<file path="src/rtl/addressable_latch_8_if.sv">
// Bus bundle for the 8-bit addressable latch / serial-to-parallel receiver.
// master drives control, address and data; slave returns the registered outputs.
interface addressable_latch_8_if;
   logic       G_n;
   logic       CLR_n;
   logic       AUTO;
   logic       A2;
   logic       A1;
   logic       A0;
   logic       D;
   logic [7:0] Q;
   logic [7:0] WORD;
   logic       VALID;
   logic [2:0] CNT;

   modport master (
      output G_n,
      output CLR_n,
      output AUTO,
      output A2,
      output A1,
      output A0,
      output D,
      input  Q,
      input  WORD,
      input  VALID,
      input  CNT
   );

   modport slave (
      input  G_n,
      input  CLR_n,
      input  AUTO,
      input  A2,
      input  A1,
      input  A0,
      input  D,
      output Q,
      output WORD,
      output VALID,
      output CNT
   );
endinterface

</file>
<file path="src/rtl/addressable_latch_8.sv">
// 8-bit addressable latch with an auto-addressed frame receiver mode.
// Every output is a flop; next-state logic is a single combinational block.
module addressable_latch_8 (
   input logic                   clk,
   input logic                   rst,
   addressable_latch_8_if.slave  bus
);

   logic [7:0] r_q;
   logic [7:0] r_word;
   logic       r_valid;
   logic [2:0] r_cnt;

   logic [2:0] w_addr;
   logic [7:0] w_onehot;
   logic [7:0] w_dbits;
   logic [7:0] w_q_nxt;
   logic [7:0] w_word_nxt;
   logic       w_valid_nxt;
   logic [2:0] w_cnt_nxt;

   // In auto mode the frame counter replaces the external address pins.
   assign w_addr   = bus.AUTO ? r_cnt : {bus.A2, bus.A1, bus.A0};
   assign w_onehot = 8'b0000_0001 << w_addr;
   assign w_dbits  = bus.D ? w_onehot : 8'h00;

   always_comb begin
      w_q_nxt     = r_q;
      w_word_nxt  = r_word;
      w_valid_nxt = 1'b0;
      w_cnt_nxt   = r_cnt;
      if (bus.AUTO) begin
         if (!bus.CLR_n) begin
            w_q_nxt   = 8'h00;
            w_cnt_nxt = 3'd0;
         end else if (!bus.G_n) begin
            w_q_nxt   = (r_q & ~w_onehot) | w_dbits;
            w_cnt_nxt = r_cnt + 3'd1;
            // Last bit of the frame: publish the completed word with it.
            if (r_cnt == 3'd7) begin
               w_word_nxt  = (r_q & ~w_onehot) | w_dbits;
               w_valid_nxt = 1'b1;
            end
         end
      end else begin
         w_cnt_nxt = 3'd0;
         unique case ({bus.G_n, bus.CLR_n})
            2'b01:   w_q_nxt = (r_q & ~w_onehot) | w_dbits;
            2'b00:   w_q_nxt = w_dbits;
            2'b11:   w_q_nxt = r_q;
            2'b10:   w_q_nxt = 8'h00;
            default: w_q_nxt = r_q;
         endcase
      end
   end

   always_ff @(posedge clk) begin
      if (rst) begin
         r_q     <= 8'h00;
         r_word  <= 8'h00;
         r_valid <= 1'b0;
         r_cnt   <= 3'd0;
      end else begin
         r_q     <= w_q_nxt;
         r_word  <= w_word_nxt;
         r_valid <= w_valid_nxt;
         r_cnt   <= w_cnt_nxt;
      end
   end

   assign bus.Q     = r_q;
   assign bus.WORD  = r_word;
   assign bus.VALID = r_valid;
   assign bus.CNT   = r_cnt;

endmodule
</file>
<file path="src/flat_wrapper.sv">
// flat-port wrapper written by rule: the top's interface ports become plain ports
module addressable_latch_8_flat 
  (clk, rst, bus_G_n, bus_CLR_n, bus_AUTO, bus_A2, bus_A1, bus_A0, bus_D, bus_Q, bus_WORD, bus_VALID, bus_CNT);
  addressable_latch_8_if bus_i ();
  input logic clk;
  input logic rst;
  input wire logic [$bits(bus_i.G_n)-1:0] bus_G_n;
  input wire logic [$bits(bus_i.CLR_n)-1:0] bus_CLR_n;
  input wire logic [$bits(bus_i.AUTO)-1:0] bus_AUTO;
  input wire logic [$bits(bus_i.A2)-1:0] bus_A2;
  input wire logic [$bits(bus_i.A1)-1:0] bus_A1;
  input wire logic [$bits(bus_i.A0)-1:0] bus_A0;
  input wire logic [$bits(bus_i.D)-1:0] bus_D;
  output wire logic [$bits(bus_i.Q)-1:0] bus_Q;
  output wire logic [$bits(bus_i.WORD)-1:0] bus_WORD;
  output wire logic [$bits(bus_i.VALID)-1:0] bus_VALID;
  output wire logic [$bits(bus_i.CNT)-1:0] bus_CNT;
  assign bus_i.G_n = bus_G_n;
  assign bus_i.CLR_n = bus_CLR_n;
  assign bus_i.AUTO = bus_AUTO;
  assign bus_i.A2 = bus_A2;
  assign bus_i.A1 = bus_A1;
  assign bus_i.A0 = bus_A0;
  assign bus_i.D = bus_D;
  assign bus_Q = bus_i.Q;
  assign bus_WORD = bus_i.WORD;
  assign bus_VALID = bus_i.VALID;
  assign bus_CNT = bus_i.CNT;
  addressable_latch_8 u_core (.clk(clk), .rst(rst), .bus(bus_i));
endmodule
</file>
<file path="config.mk">
export PLATFORM = ihp-sg13g2
export DESIGN_NAME = addressable_latch_8_flat
export DESIGN_NICKNAME = d
export VERILOG_FILES = /design/src/rtl/addressable_latch_8_if.sv /design/src/rtl/addressable_latch_8.sv /design/src/flat_wrapper.sv
export SDC_FILE = /design/constraint.sdc
export NUM_CORES = 1
export LEC_CHECK = 0
export BUFFER_PORTS_ARGS = -buffer_cell sg13g2_buf_4
export CAP_MARGIN = 10
export CORE_MARGIN = 17
export CORE_UTILIZATION = 30
export DETAILED_ROUTE_END_ITERATION = 10
export PLACE_DENSITY_LB_ADDON = 0.2
export SLEW_MARGIN = 10
export SYNTH_ARGS = -nofsm -noshare
export SYNTH_HDL_FRONTEND = slang
export SYNTH_SLANG_ARGS = --single-unit
</file>
<file path="constraint.sdc">
create_clock -name clk -period 1.95 [get_ports clk]
set_clock_uncertainty 0.2 [all_clocks]
set_input_delay 0.195 -clock clk [delete_from_list [all_inputs] [get_ports clk]]
set_output_delay 0.195 -clock clk [all_outputs]
set_load 0.02 [all_outputs]
</file>
# Word-level counts from Yosys, hierarchy flattened

Index checks and enable logic that the tools add are counted.

Add/subtract/negate cells: 1
Shift-type cells: 1
Mux-type cells: 7
Bitwise logic cells: 6
Reductions and logical operators: 5
Eq/ne operators: 6

Operators by type and width:

| cell                  | count |
|---|---|
| $mux W8               | 4 |
| $pmux W8 S3           | 1 |
| $and A8 B8 Y8         | 1 |
| $not A8 Y8            | 1 |
| $or A8 B8 Y8          | 1 |
| $shl A1 B3 Y8 const A | 1 |
| $eq A2 B2 Y1 const B  | 2 |
| $reduce_and A4 Y1     | 1 |
| $reduce_or A4 Y1      | 1 |
| $add A3 B1 Y3 const B | 1 |
| $eq A3 B3 Y1 const B  | 1 |
| $mux W3               | 1 |
| $ne A3 B3 Y1 const B  | 1 |
| $not A1 Y1            | 3 |
| $reduce_or A3 Y1      | 1 |
| $eq A2 B1 Y1 const B  | 1 |
| $logic_not A2 Y1      | 1 |
| $ne A2 B2 Y1 const B  | 1 |
| $reduce_and A2 Y1     | 1 |
| $mux W1               | 1 |

Logic and storage cells: 30
Input bits: 9
Output and inout bits: 20
Flip-flop bits (word level): 20

# Longest topological paths before layout

Gate-level depths: netlist (run 1).

Word-level depth: 8
Depth in mapped cells: 5
Depth with buffers taken out: 4

# Worst setup path after synthesis (run 1)

No wires, ideal clock.

Path kind: flip-flop to flip-flop
Start point: register u_core.r_cnt[1], in the netlist u_core.bus.CNT[1]
End point: register u_core.r_word[7], in the netlist u_core.bus.WORD[7]
Required time: 1.627 ns
Cell stages (with the launch flop): 6
Data arrival time: 0.771 ns
Setup slack: 0.856 ns
Setup time: 0.123 ns
Clock period less this slack: 1.094 ns
Buffers on the path: 1
Path through: dfrbpq_1 nand4_1 buf_4 nor2_2 nand2_1 a21oi_1

Longest elaborated chain between the ends: 5
Elaborated cells between the ends (all ways): 8
Classes of those cells: eq/ne (1); shift (1); mux (2); bitwise (3); reduce/logical (1)

RTL lines:

| element                | line                      | text |
|---|---|---|
| from (decl)            | addressable_latch_8.sv:12 | `logic [2:0] r_cnt;` |
| from (signal assigned) | addressable_latch_8.sv:67 | `r_cnt <= w_cnt_nxt;` |
| $mux W3                | addressable_latch_8.sv:23 | `assign w_addr = bus.AUTO ? r_cnt : {bus.A2, bus.A1, bus.A0};` |
| $shl A1 B3 Y8          | addressable_latch_8.sv:24 | `assign w_onehot = 8'b0000_0001 << w_addr;` |
| $not A8 Y8             | addressable_latch_8.sv:41 | `w_word_nxt = (r_q & ~w_onehot) \| w_dbits;` |
| $and A8 B8 Y8          | addressable_latch_8.sv:41 |  |
| $or A8 B8 Y8           | addressable_latch_8.sv:41 |  |
| to (signal assigned)   | addressable_latch_8.sv:65 | `r_word <= w_word_nxt;` |
| to (decl)              | addressable_latch_8.sv:10 | `logic [7:0] r_word;` |

Several ways; a longest one is shown, not always the timed one.
A chain may end at the register's enable or synchronous reset.

==> results.json, run 1 <==
{
  "status": "completed",
  "period_share": 0.675,
  "track_usage": 0.0430,
  "fin_cells": 165,
  "min_to": "u_core.bus.CNT[1]$_SDFFE_PP0N_",
  "vdd_drop_max_uv": 1130,
  "vias": 909,
  "fp.coreArea_um2": 5880,
  "finalSetupTns_ns": 0,
  "gr-max-usage-layer": "Metal2",
  "use_metal4": 0,
  "timing.fmax_mhz": 759,
  "finalHoldViolations": 0,
  "synth_area_um2": 1830,
  "nets": 176,
  "grt-ovfl-total": 0,
  "fillerInstances": 383,
  "maxCapViolCount": 0,
  "die_w_um": 112,
  "grtUsagemetal3": 0.0725,
  "required_ns": 1.79,
  "placed_area_um2": 2340,
  "holdCritPathClass": "in2reg",
  "syn_inst": 111,
  "grt_pass1_wl_um": 5890,
  "slew_headroom": 0.878,
  "fin_util": 0.417,
  "synth_flop_cell": "dfrbpq_1",
  "startpoint_type": "input pin",
  "synth_area_leaders": "dfrbpq_1 54%, o21ai_1 8.4%, nor3_1 7.9%, and2_1 5.5%, nor2_1 5.2%",
  "ys_seq_elements": 20,
  "place_inst": 158,
  "drt-initial-drc-count": 80,
  "wl_um": 3510,
  "synth.most_common_cell": "dfrbpq_1",
  "area_delta_synth_final_pct": 33.8,
  "clockBufferDepth": 2,
  "postSynthAreaPerCell_um2": 16.5,
  "drc": 0,
  "ff2ff_path_depth": 4,
  "clkTransAtPathRegs_ns": 0.04,
  "reg2reg_from": "u_core.bus.CNT[0]$_SDFFE_PP0N_",
  "total_power_uw": 782,
  "cts_setup_buffers": 0,
  "numPortBuffers": 28,
  "yosys_warnings": 1,
  "synth.distinct_cells": 20,
  "cts_tree": "done",
  "reg2reg_to": "u_core.bus.WORD[7]$_SDFFE_PP0P_",
  "grt_pass1_vias": 971,
  "initial_core_util": 0.311,
  "antenna_cells": 0,
  "hp-start": "bus_AUTO",
  "setup_viol": 0,
  "yosysSeqAreaShare": 0.535,
  "num_tap_cells": 0,
  "grt_setup_unrepaired": "no",
  "crit_arrival_ns": 1.16,
  "power.leakage_nw": 224,
  "whs_path_depth": 3,
  "fin_area_um2": 2450,
  "synth_commonest_cells": "20 x dfrbpq_1, 17 x o21ai_1, 16 x nor3_1",
  "num_io_pins": 29,
  "clkLatencyLatePin_ns": 0.18,
  "numCtsBuffers": 5,
  "post_drt_wl_per_cell_um": 21.2,
  "grt_max_degree": 9,
  "rows": 20,
  "gp_congestion": 0.498,
  "yosys.area.top_type": "dfrbpq_1",
  "viasPerCell": 5.51,
  "synth_top_area_frac": 0.535,
  "drv_fanout": 0,
  "dp_hpwl_um": 2860,
  "root_buffer": "buf_4",
  "fin_crit_ns": 1.32,
  "setup.worst_path.end_class": "flop",
  "use_metal2": 0.103,
  "powerDensity_nw_per_um2": 319,
  "antenna_found_initial": 0,
  "layout_setup_ws_ns": 0.633,
  "cp_max_fo": 8,
  "hold_ws_ns": 0.0215,
  "cts_sinks": 20,
  "drtAntennaViolNets": 0,
  "worst-setup-path-type": "in2reg",
  "slew_violations": 0,
  "chipHeight_um": 112,
  "htree_levels": 2,
  "dieArea_um2": 12600,
  "layout-drive-gt1-share": 0.212,
  "tightest_slew_ns": 0.307,
  "pre_cts_ws_ns": 0.730,
  "r2r_setup_slack_ns": 0.73,
  "dr.pass1.iters": 4
}
## final cells by class
cell class,instances,area [µm²],share of cell area
tie,20,145,0.0593
sequential,20,980,0.400
timing repair buffer,35,475,0.194
multi-input combinational,85,777,0.317
clock buffer,5,72.6,0.0296
## registers in the layout (all words and copies together), names as in the netlist
| register | cells |
|---|---|
| u_core.bus.VALID | 1 |
| u_core.bus.WORD | 8 |
| u_core.bus.Q | 8 |
| u_core.bus.CNT | 3 |
## how the worst max path moves through the flow
stage	start	endpoint	slack [ns]	depth (start not counted)
after floorplan	u_core.bus.CNT[1]$_SDFFE_PP0N_	u_core.bus.WORD[7]$_SDFFE_PP0P_	0.86	5
after global placement	bus_AUTO	u_core.bus.WORD[2]$_SDFFE_PP0P_	0.77	5
after detailed placement	bus_AUTO	u_core.bus.WORD[2]$_SDFFE_PP0P_	0.73	5
after CTS	rst	u_core.bus.Q[5]$_SDFFE_PP0P_	0.62	5
after global routing	rst	u_core.bus.Q[2]$_SDFFE_PP0P_	0.52	5
final	rst	u_core.bus.Q[5]$_SDFFE_PP0P_	0.63	5
## critical path, stage by stage
cell and delay [ns]:
dlygate4sd3_1 0.36, buf_4 0.09, nor2_1 0.06, nand3_1 0.28, o21ai_1 0.17
## report_power, final
group / switching, mW / internal [mW]
combinational: 0.0256 / 0.0205
sequential: 0.00158 / 0.557
clock: 0.0836 / 0.0941
## cells by family after synthesis
logic type,count (synthesis),share of synthesized area
other,1,0.00396
and+or+nand+nor,57,0.272
buffers and inverters,5,0.0367
DFF,20,0.535
AOI/OAI and AO/OA,26,0.137
xor gates and xnor gates,2,0.0159
## cells in the final DEF, fill, tap and decap left out
cell           count
tiehi             20
xnor2_1            1
nor2b_1            8
o21ai_1           17
a21oi_1            1
xor2_1             1
nand2b_1           3
nor2_1            13
dlygate4sd3_1      2
nand3_1            1
nor3_1            16
nor2_2             1
a22oi_1            8
buf_1              5
buf_4             33
nand2_1            2
dfrbpq_1          20
and2_1            11
nand4_1            1
nor2b_2            1
## layer usage
layer   share of wire  routed length [µm]
Metal2           0.52                1840
Metal3           0.47                1650
Metal4         0.0037                  13
Metal5              0                   0
## what timing repair did
item                                    4_1_cts  5_1_grt
endpoints found under the setup margin        0        0
resized for setup                             0        0
hold buffers                                  2        0
endpoints found under the hold margin         3        0
No activity file was read; power rests on OpenSTA's default activity.
==> inputs of run 2 (changes only) <==
==> constraint.sdc (replaced) <==
create_clock -name clk -period 1.2 [get_ports clk]
set_clock_uncertainty 0.2 [all_clocks]
set_input_delay 0.12 -clock clk [delete_from_list [all_inputs] [get_ports clk]]
set_output_delay 0.12 -clock clk [all_outputs]
set_load 0.02 [all_outputs]
==> results.json, run 2 (synthesis results as in run 1) <==
{
  "fp.coreArea_um2": 5880,
  "clockBufferDepth": 2,
  "cp-startpoint": "bus_G_n",
  "fin_crit_ns": 1.14,
  "post_drt_wl_per_cell_um": 21.1,
  "status": "completed",
  "powerDensity_nw_per_um2": 500,
  "rows": 20,
  "cts_tree": "done",
  "placed_area_um2": 2390,
  "num_io_pins": 29,
  "dr.pass1.iters": 4,
  "chipHeight_um": 112,
  "timing.fmax_mhz": 874,
  "crit_arrival_ns": 1.00,
  "reg2reg_from": "u_core.bus.CNT[1]$_SDFFE_PP0N_",
  "grt_pass1_vias": 989,
  "track_usage": 0.0447,
  "power.leakage_nw": 218,
  "numCtsBuffers": 5,
  "nets": 186,
  "drv_fanout": 0,
  "cp_max_fo": 8,
  "slew_headroom": 0.931,
  "grt_max_degree": 9,
  "drc": 0,
  "grt_pass1_wl_um": 6000,
  "antenna_found_initial": 0,
  "required_ns": 1.06,
  "r2r_setup_slack_ns": 0.10,
  "numPortBuffers": 28,
  "dieArea_um2": 12600,
  "area_delta_synth_final_pct": 40.9,
  "final_cell_mix": "34 x buf_4, 20 x dfrbpq_1, 20 x tiehi, 17 x o21ai_1, 15 x nor3_1",
  "fillerInstances": 378,
  "num_tap_cells": 0,
  "htree_levels": 2,
  "die_w_um": 112,
  "holdCritPathClass": "in2reg",
  "period_share": 0.953,
  "fin_area_um2": 2580,
  "setup.worst_path.end_class": "flop",
  "clkLatencyLatePin_ns": 0.19,
  "fin_util": 0.439,
  "vias": 918,
  "cts_sinks": 20,
  "ff2ff_path_depth": 5,
  "startpoint_type": "input pin",
  "layout-drive-gt1-share": 0.251,
  "antenna_cells": 0,
  "layout_commonest_cell": "buf_4",
  "grt-ovfl-total": 0,
  "clkTransAtPathRegs_ns": 0.04,
  "reg2reg_to": "u_core.bus.Q[2]$_SDFFE_PP0P_",
  "multiInputGateArea_um2": 797,
  "maxCapViolCount": 0,
  "drtAntennaViolNets": 0,
  "dp_hpwl_um": 2890,
  "gp_congestion": 0.500,
  "finalHoldViolations": 0,
  "tightest_slew_ns": 0.172,
  "slew_violations": 0,
  "viasPerCell": 5.25,
  "worst-setup-path-type": "in2reg",
  "crit_path_end": "u_core.bus.WORD[5]$_SDFFE_PP0P_",
  "regArea_um2": 980,
  "drt-initial-drc-count": 60,
  "wl_um": 3700,
  "setup_viol": 0,
  "vdd_drop_max_uv": 4260,
  "root_buffer": "buf_4",
  "initial_core_util": 0.311
}
[run 2: cell count changes in the layout (fill, tap and decap cells not counted), sizes merged]
| cell | previous run | this run |
|---|---|---|
| buf | 38 | 47 |
| dlygate4sd3 | 2 | 3 |
[run 2: metal layers]
layer   vias up  global-route usage  wire (µm)
Metal1      514                   -          -
Metal2      388               0.114       2000
Metal3       16              0.0699       1650
Metal4        0                   0         56
Metal5        -                   0          0
[run 2: critical path, stage by stage]
cell	delay (ns)
dlygate4sd3_1	0.36
buf_4	0.09
nand2b_2	0.13
nor2_2	0.08
buf_8	0.10
nor2_1	0.04
nor3_1	0.08
[run 2: power by group]
group | total, mW | internal, mW | switching, mW
Clock | 0.301 | 0.153 | 0.148
Sequential | 0.906 | 0.905 | 0.00158
Combinational | 0.0836 | 0.0393 | 0.0443
Total | 1.29 | 1.10 | 0.194
[run 2: cell type report]
cell class / instances / area share
clock buffer: 5 / 0.0281
multi-input combinational: 85 / 0.309
sequential: 20 / 0.380
tie: 20 / 0.0563
timing repair buffer: 45 / 0.227
[run 2: how the worst min path moves through the flow]
stage	start	depth (start not counted)	end
floorplan	bus_D	2	u_core.bus.WORD[7]$_SDFFE_PP0P_
global placement	rst	2	u_core.bus.WORD[4]$_SDFFE_PP0P_
detailed placement	rst	2	u_core.bus.WORD[4]$_SDFFE_PP0P_
CTS	bus_AUTO	4	u_core.bus.CNT[1]$_SDFFE_PP0N_
global route	bus_CLR_n	4	u_core.bus.VALID$_SDFF_PP0_
finish	bus_CLR_n	4	u_core.bus.VALID$_SDFF_PP0_
[run 2: per-stage QoR]
stage               setup TNS, ns  total power [mW]  setup slack, ns  instances  hold WS (ns)
CTS                             0              1.30          0.00959        172        0.0404
global placement                0             0.989           0.0810        164        0.0774
global route             -0.00105              1.34         -0.00105        175        0.0378
detailed placement              0             0.990           0.0576        164        0.0833
floorplan                       0             0.960            0.106        130        0.0222
finish                          0              1.29           0.0561        175        0.0212
[run 2: repair_timing]
item	4_1_cts	5_1_grt
hold buffers	3	0
setup buffers	0	3
endpoints found under the hold margin	5	0
setup endpoints to repair	0	15
resized for setup	0	9
==> inputs of run 3 (changes only) <==
--- a/config.mk
+++ b/config.mk
@@ -7,8 +7,9 @@
 export LEC_CHECK = 0
 export BUFFER_PORTS_ARGS = -buffer_cell sg13g2_buf_4
 export CAP_MARGIN = 10
-export CORE_MARGIN = 17
+export CORE_MARGIN = 18
 export CORE_UTILIZATION = 30
+export CTS_BUF_LIST = sg13g2_buf_8
 export DETAILED_ROUTE_END_ITERATION = 10
 export PLACE_DENSITY_LB_ADDON = 0.2
 export SLEW_MARGIN = 10
==> results.json, run 3 (synthesis results as in run 1) <==
{
  "fin_util": 0.434,
  "fp.coreArea_um2": 5880,
  "timing.fmax_mhz": 901,
  "total_power_mw": 1.46,
  "cp_slowest_stage_delay_ns": 0.35,
  "final_cell_mix": "28 x buf_4, 20 x dfrbpq_1, 20 x tiehi, 17 x o21ai_1, 16 x nor3_1",
  "gp_congestion": 0.493,
  "grt-ovfl-total": 0,
  "reg2reg_from": "u_core.bus.CNT[2]$_SDFFE_PP0N_",
  "layout_setup_ws_ns": 0.0897,
  "cp_max_fo": 8,
  "cts_tree": "done",
  "cts_sinks": 20,
  "cts_resized": 0,
  "powerDensity_nw_per_um2": 573,
  "startpoint_type": "input pin",
  "tightest_slew_ns": 0.176,
  "finalHoldViolations": 0,
  "setup_viol": 0,
  "worst-setup-path-type": "in2reg",
  "crit_slowest_cell": "dlygate4sd3_1",
  "track_usage": 0.0421,
  "clkTransAtPathRegs_ns": 0.03,
  "pre_cts_ws_ns": 0.0660,
  "slew_violations": 0,
  "reg2reg_to": "u_core.bus.WORD[0]$_SDFFE_PP0P_",
  "initial_core_util": 0.311,
  "vdd_drop_max_uv": 3540,
  "grt_setup_unrepaired": "no",
  "rows": 20,
  "dp_hpwl_um": 2910,
  "slew_headroom": 0.930,
  "layout_commonest_cell": "buf_4",
  "crit_arrival_ns": 0.91,
  "clockBufferDepth": 2,
  "num_io_pins": 29,
  "whs_path_depth": 3,
  "power.leakage_nw": 220,
  "path_cells": "dlygate4sd3_1 > buf_4 > nand3_1 > buf_1 > o21ai_1",
  "setup.worst_path.end_class": "flop",
  "holdCritPathClass": "in2reg",
  "antenna_found_initial": 0,
  "hp-start": "bus_G_n",
  "numPortBuffers": 28,
  "placed_area_um2": 2370,
  "vias": 911,
  "htree_levels": 2,
  "dieArea_um2": 13000,
  "fin_area_um2": 2550,
  "drtAntennaViolNets": 0,
  "num_tap_cells": 0,
  "die_w_um": 114,
  "grt_pass1_wl_um": 5850,
  "required_ns": 1.00,
  "dr.pass1.iters": 4,
  "drc": 0,
  "numCtsBuffers": 5,
  "wl_um": 3630,
  "drv_fanout": 0,
  "ff2ff_path_depth": 5,
  "nets": 182,
  "grt_max_degree": 9,
  "clkLatencyLatePin_ns": 0.14,
  "root_buffer": "buf_8",
  "antenna_cells": 0,
  "finalSetupTns_ns": 0,
  "period_share": 0.925,
  "grt_pass1_vias": 973,
  "status": "completed",
  "post_drt_wl_per_cell_um": 21.2,
  "area_delta_synth_final_pct": 39.2,
  "maxCapViolCount": 0,
  "min_to": "u_core.bus.Q[7]$_SDFFE_PP0P_",
  "layout-drive-gt1-share": 0.211,
  "chipHeight_um": 114,
  "fin_crit_ns": 1.11,
  "viasPerCell": 5.33,
  "drt-initial-drc-count": 52,
  "r2r_setup_slack_ns": 0.11
}
==> run 3: changes by cell type in the layout (fill, tap and decap cells not counted), sizes merged <==
cell  change
buf       -4
==> run 3: where the power goes <==
group / total [mW] / switching, mW / internal, mW
clock: 0.471 / 0.165 / 0.306
combinational: 0.0790 / 0.0433 / 0.0356
sequential: 0.910 / 0.00162 / 0.908
total: 1.46 / 0.210 / 1.25
==> run 3: worst max-delay path, delay by kind of cell <==
kind	cells	cell delay, ns
AO/OA/AOI/OAI	1	0.12
AND/OR/NAND/NOR	1	0.06
buffers and inverters	3	0.61
==> run 3: worst max-delay path by stage <==
stage | depth (start not counted) | endpoint | start
2_1_floorplan | 5 | u_core.bus.WORD[7]$_SDFFE_PP0P_ | u_core.bus.CNT[1]$_SDFFE_PP0N_
3_3_place_gp | 5 | u_core.bus.WORD[5]$_SDFFE_PP0P_ | bus_AUTO
3_5_place_dp | 5 | u_core.bus.WORD[0]$_SDFFE_PP0P_ | bus_AUTO
4_1_cts | 4 | u_core.bus.WORD[0]$_SDFFE_PP0P_ | u_core.bus.CNT[2]$_SDFFE_PP0N_
5_1_grt | 5 | u_core.bus.WORD[5]$_SDFFE_PP0P_ | u_core.bus.CNT[2]$_SDFFE_PP0N_
6_report | 5 | u_core.bus.Q[0]$_SDFFE_PP0P_ | bus_D
==> run 3: area by class of cell <==
type                            count  area (µm²)
Fill cell                         381        3330
Sequential cell                    20         980
Multi-Input combinational cell     85         777
Timing Repair Buffer               41         530
Tie cell                           20         145
Clock buffer                        5         118
==> run 3: repair_timing <==
| item | 4_1_cts | 5_1_grt |
|---|---|---|
| hold buffers | 3 | 0 |
| endpoints found under the hold margin | 3 | 0 |
| setup buffers | 0 | 1 |
| endpoints found under the setup margin | 0 | 7 |
==> run 3: per-layer routing <==
layer	track usage	routed length [µm]
Metal2	0.103	1960
Metal3	0.0697	1630
Metal4	0	35
Metal5	0	0
==> run 3: stage by stage <==
stage | cells | hold WS (ns)
2_1_floorplan | 130 | 0.0222
5_1_grt | 171 | 0.0375
6_report | 171 | 0.0342
3_5_place_dp | 162 | 0.0741
4_1_cts | 170 | 0.0295
3_3_place_gp | 162 | 0.0739
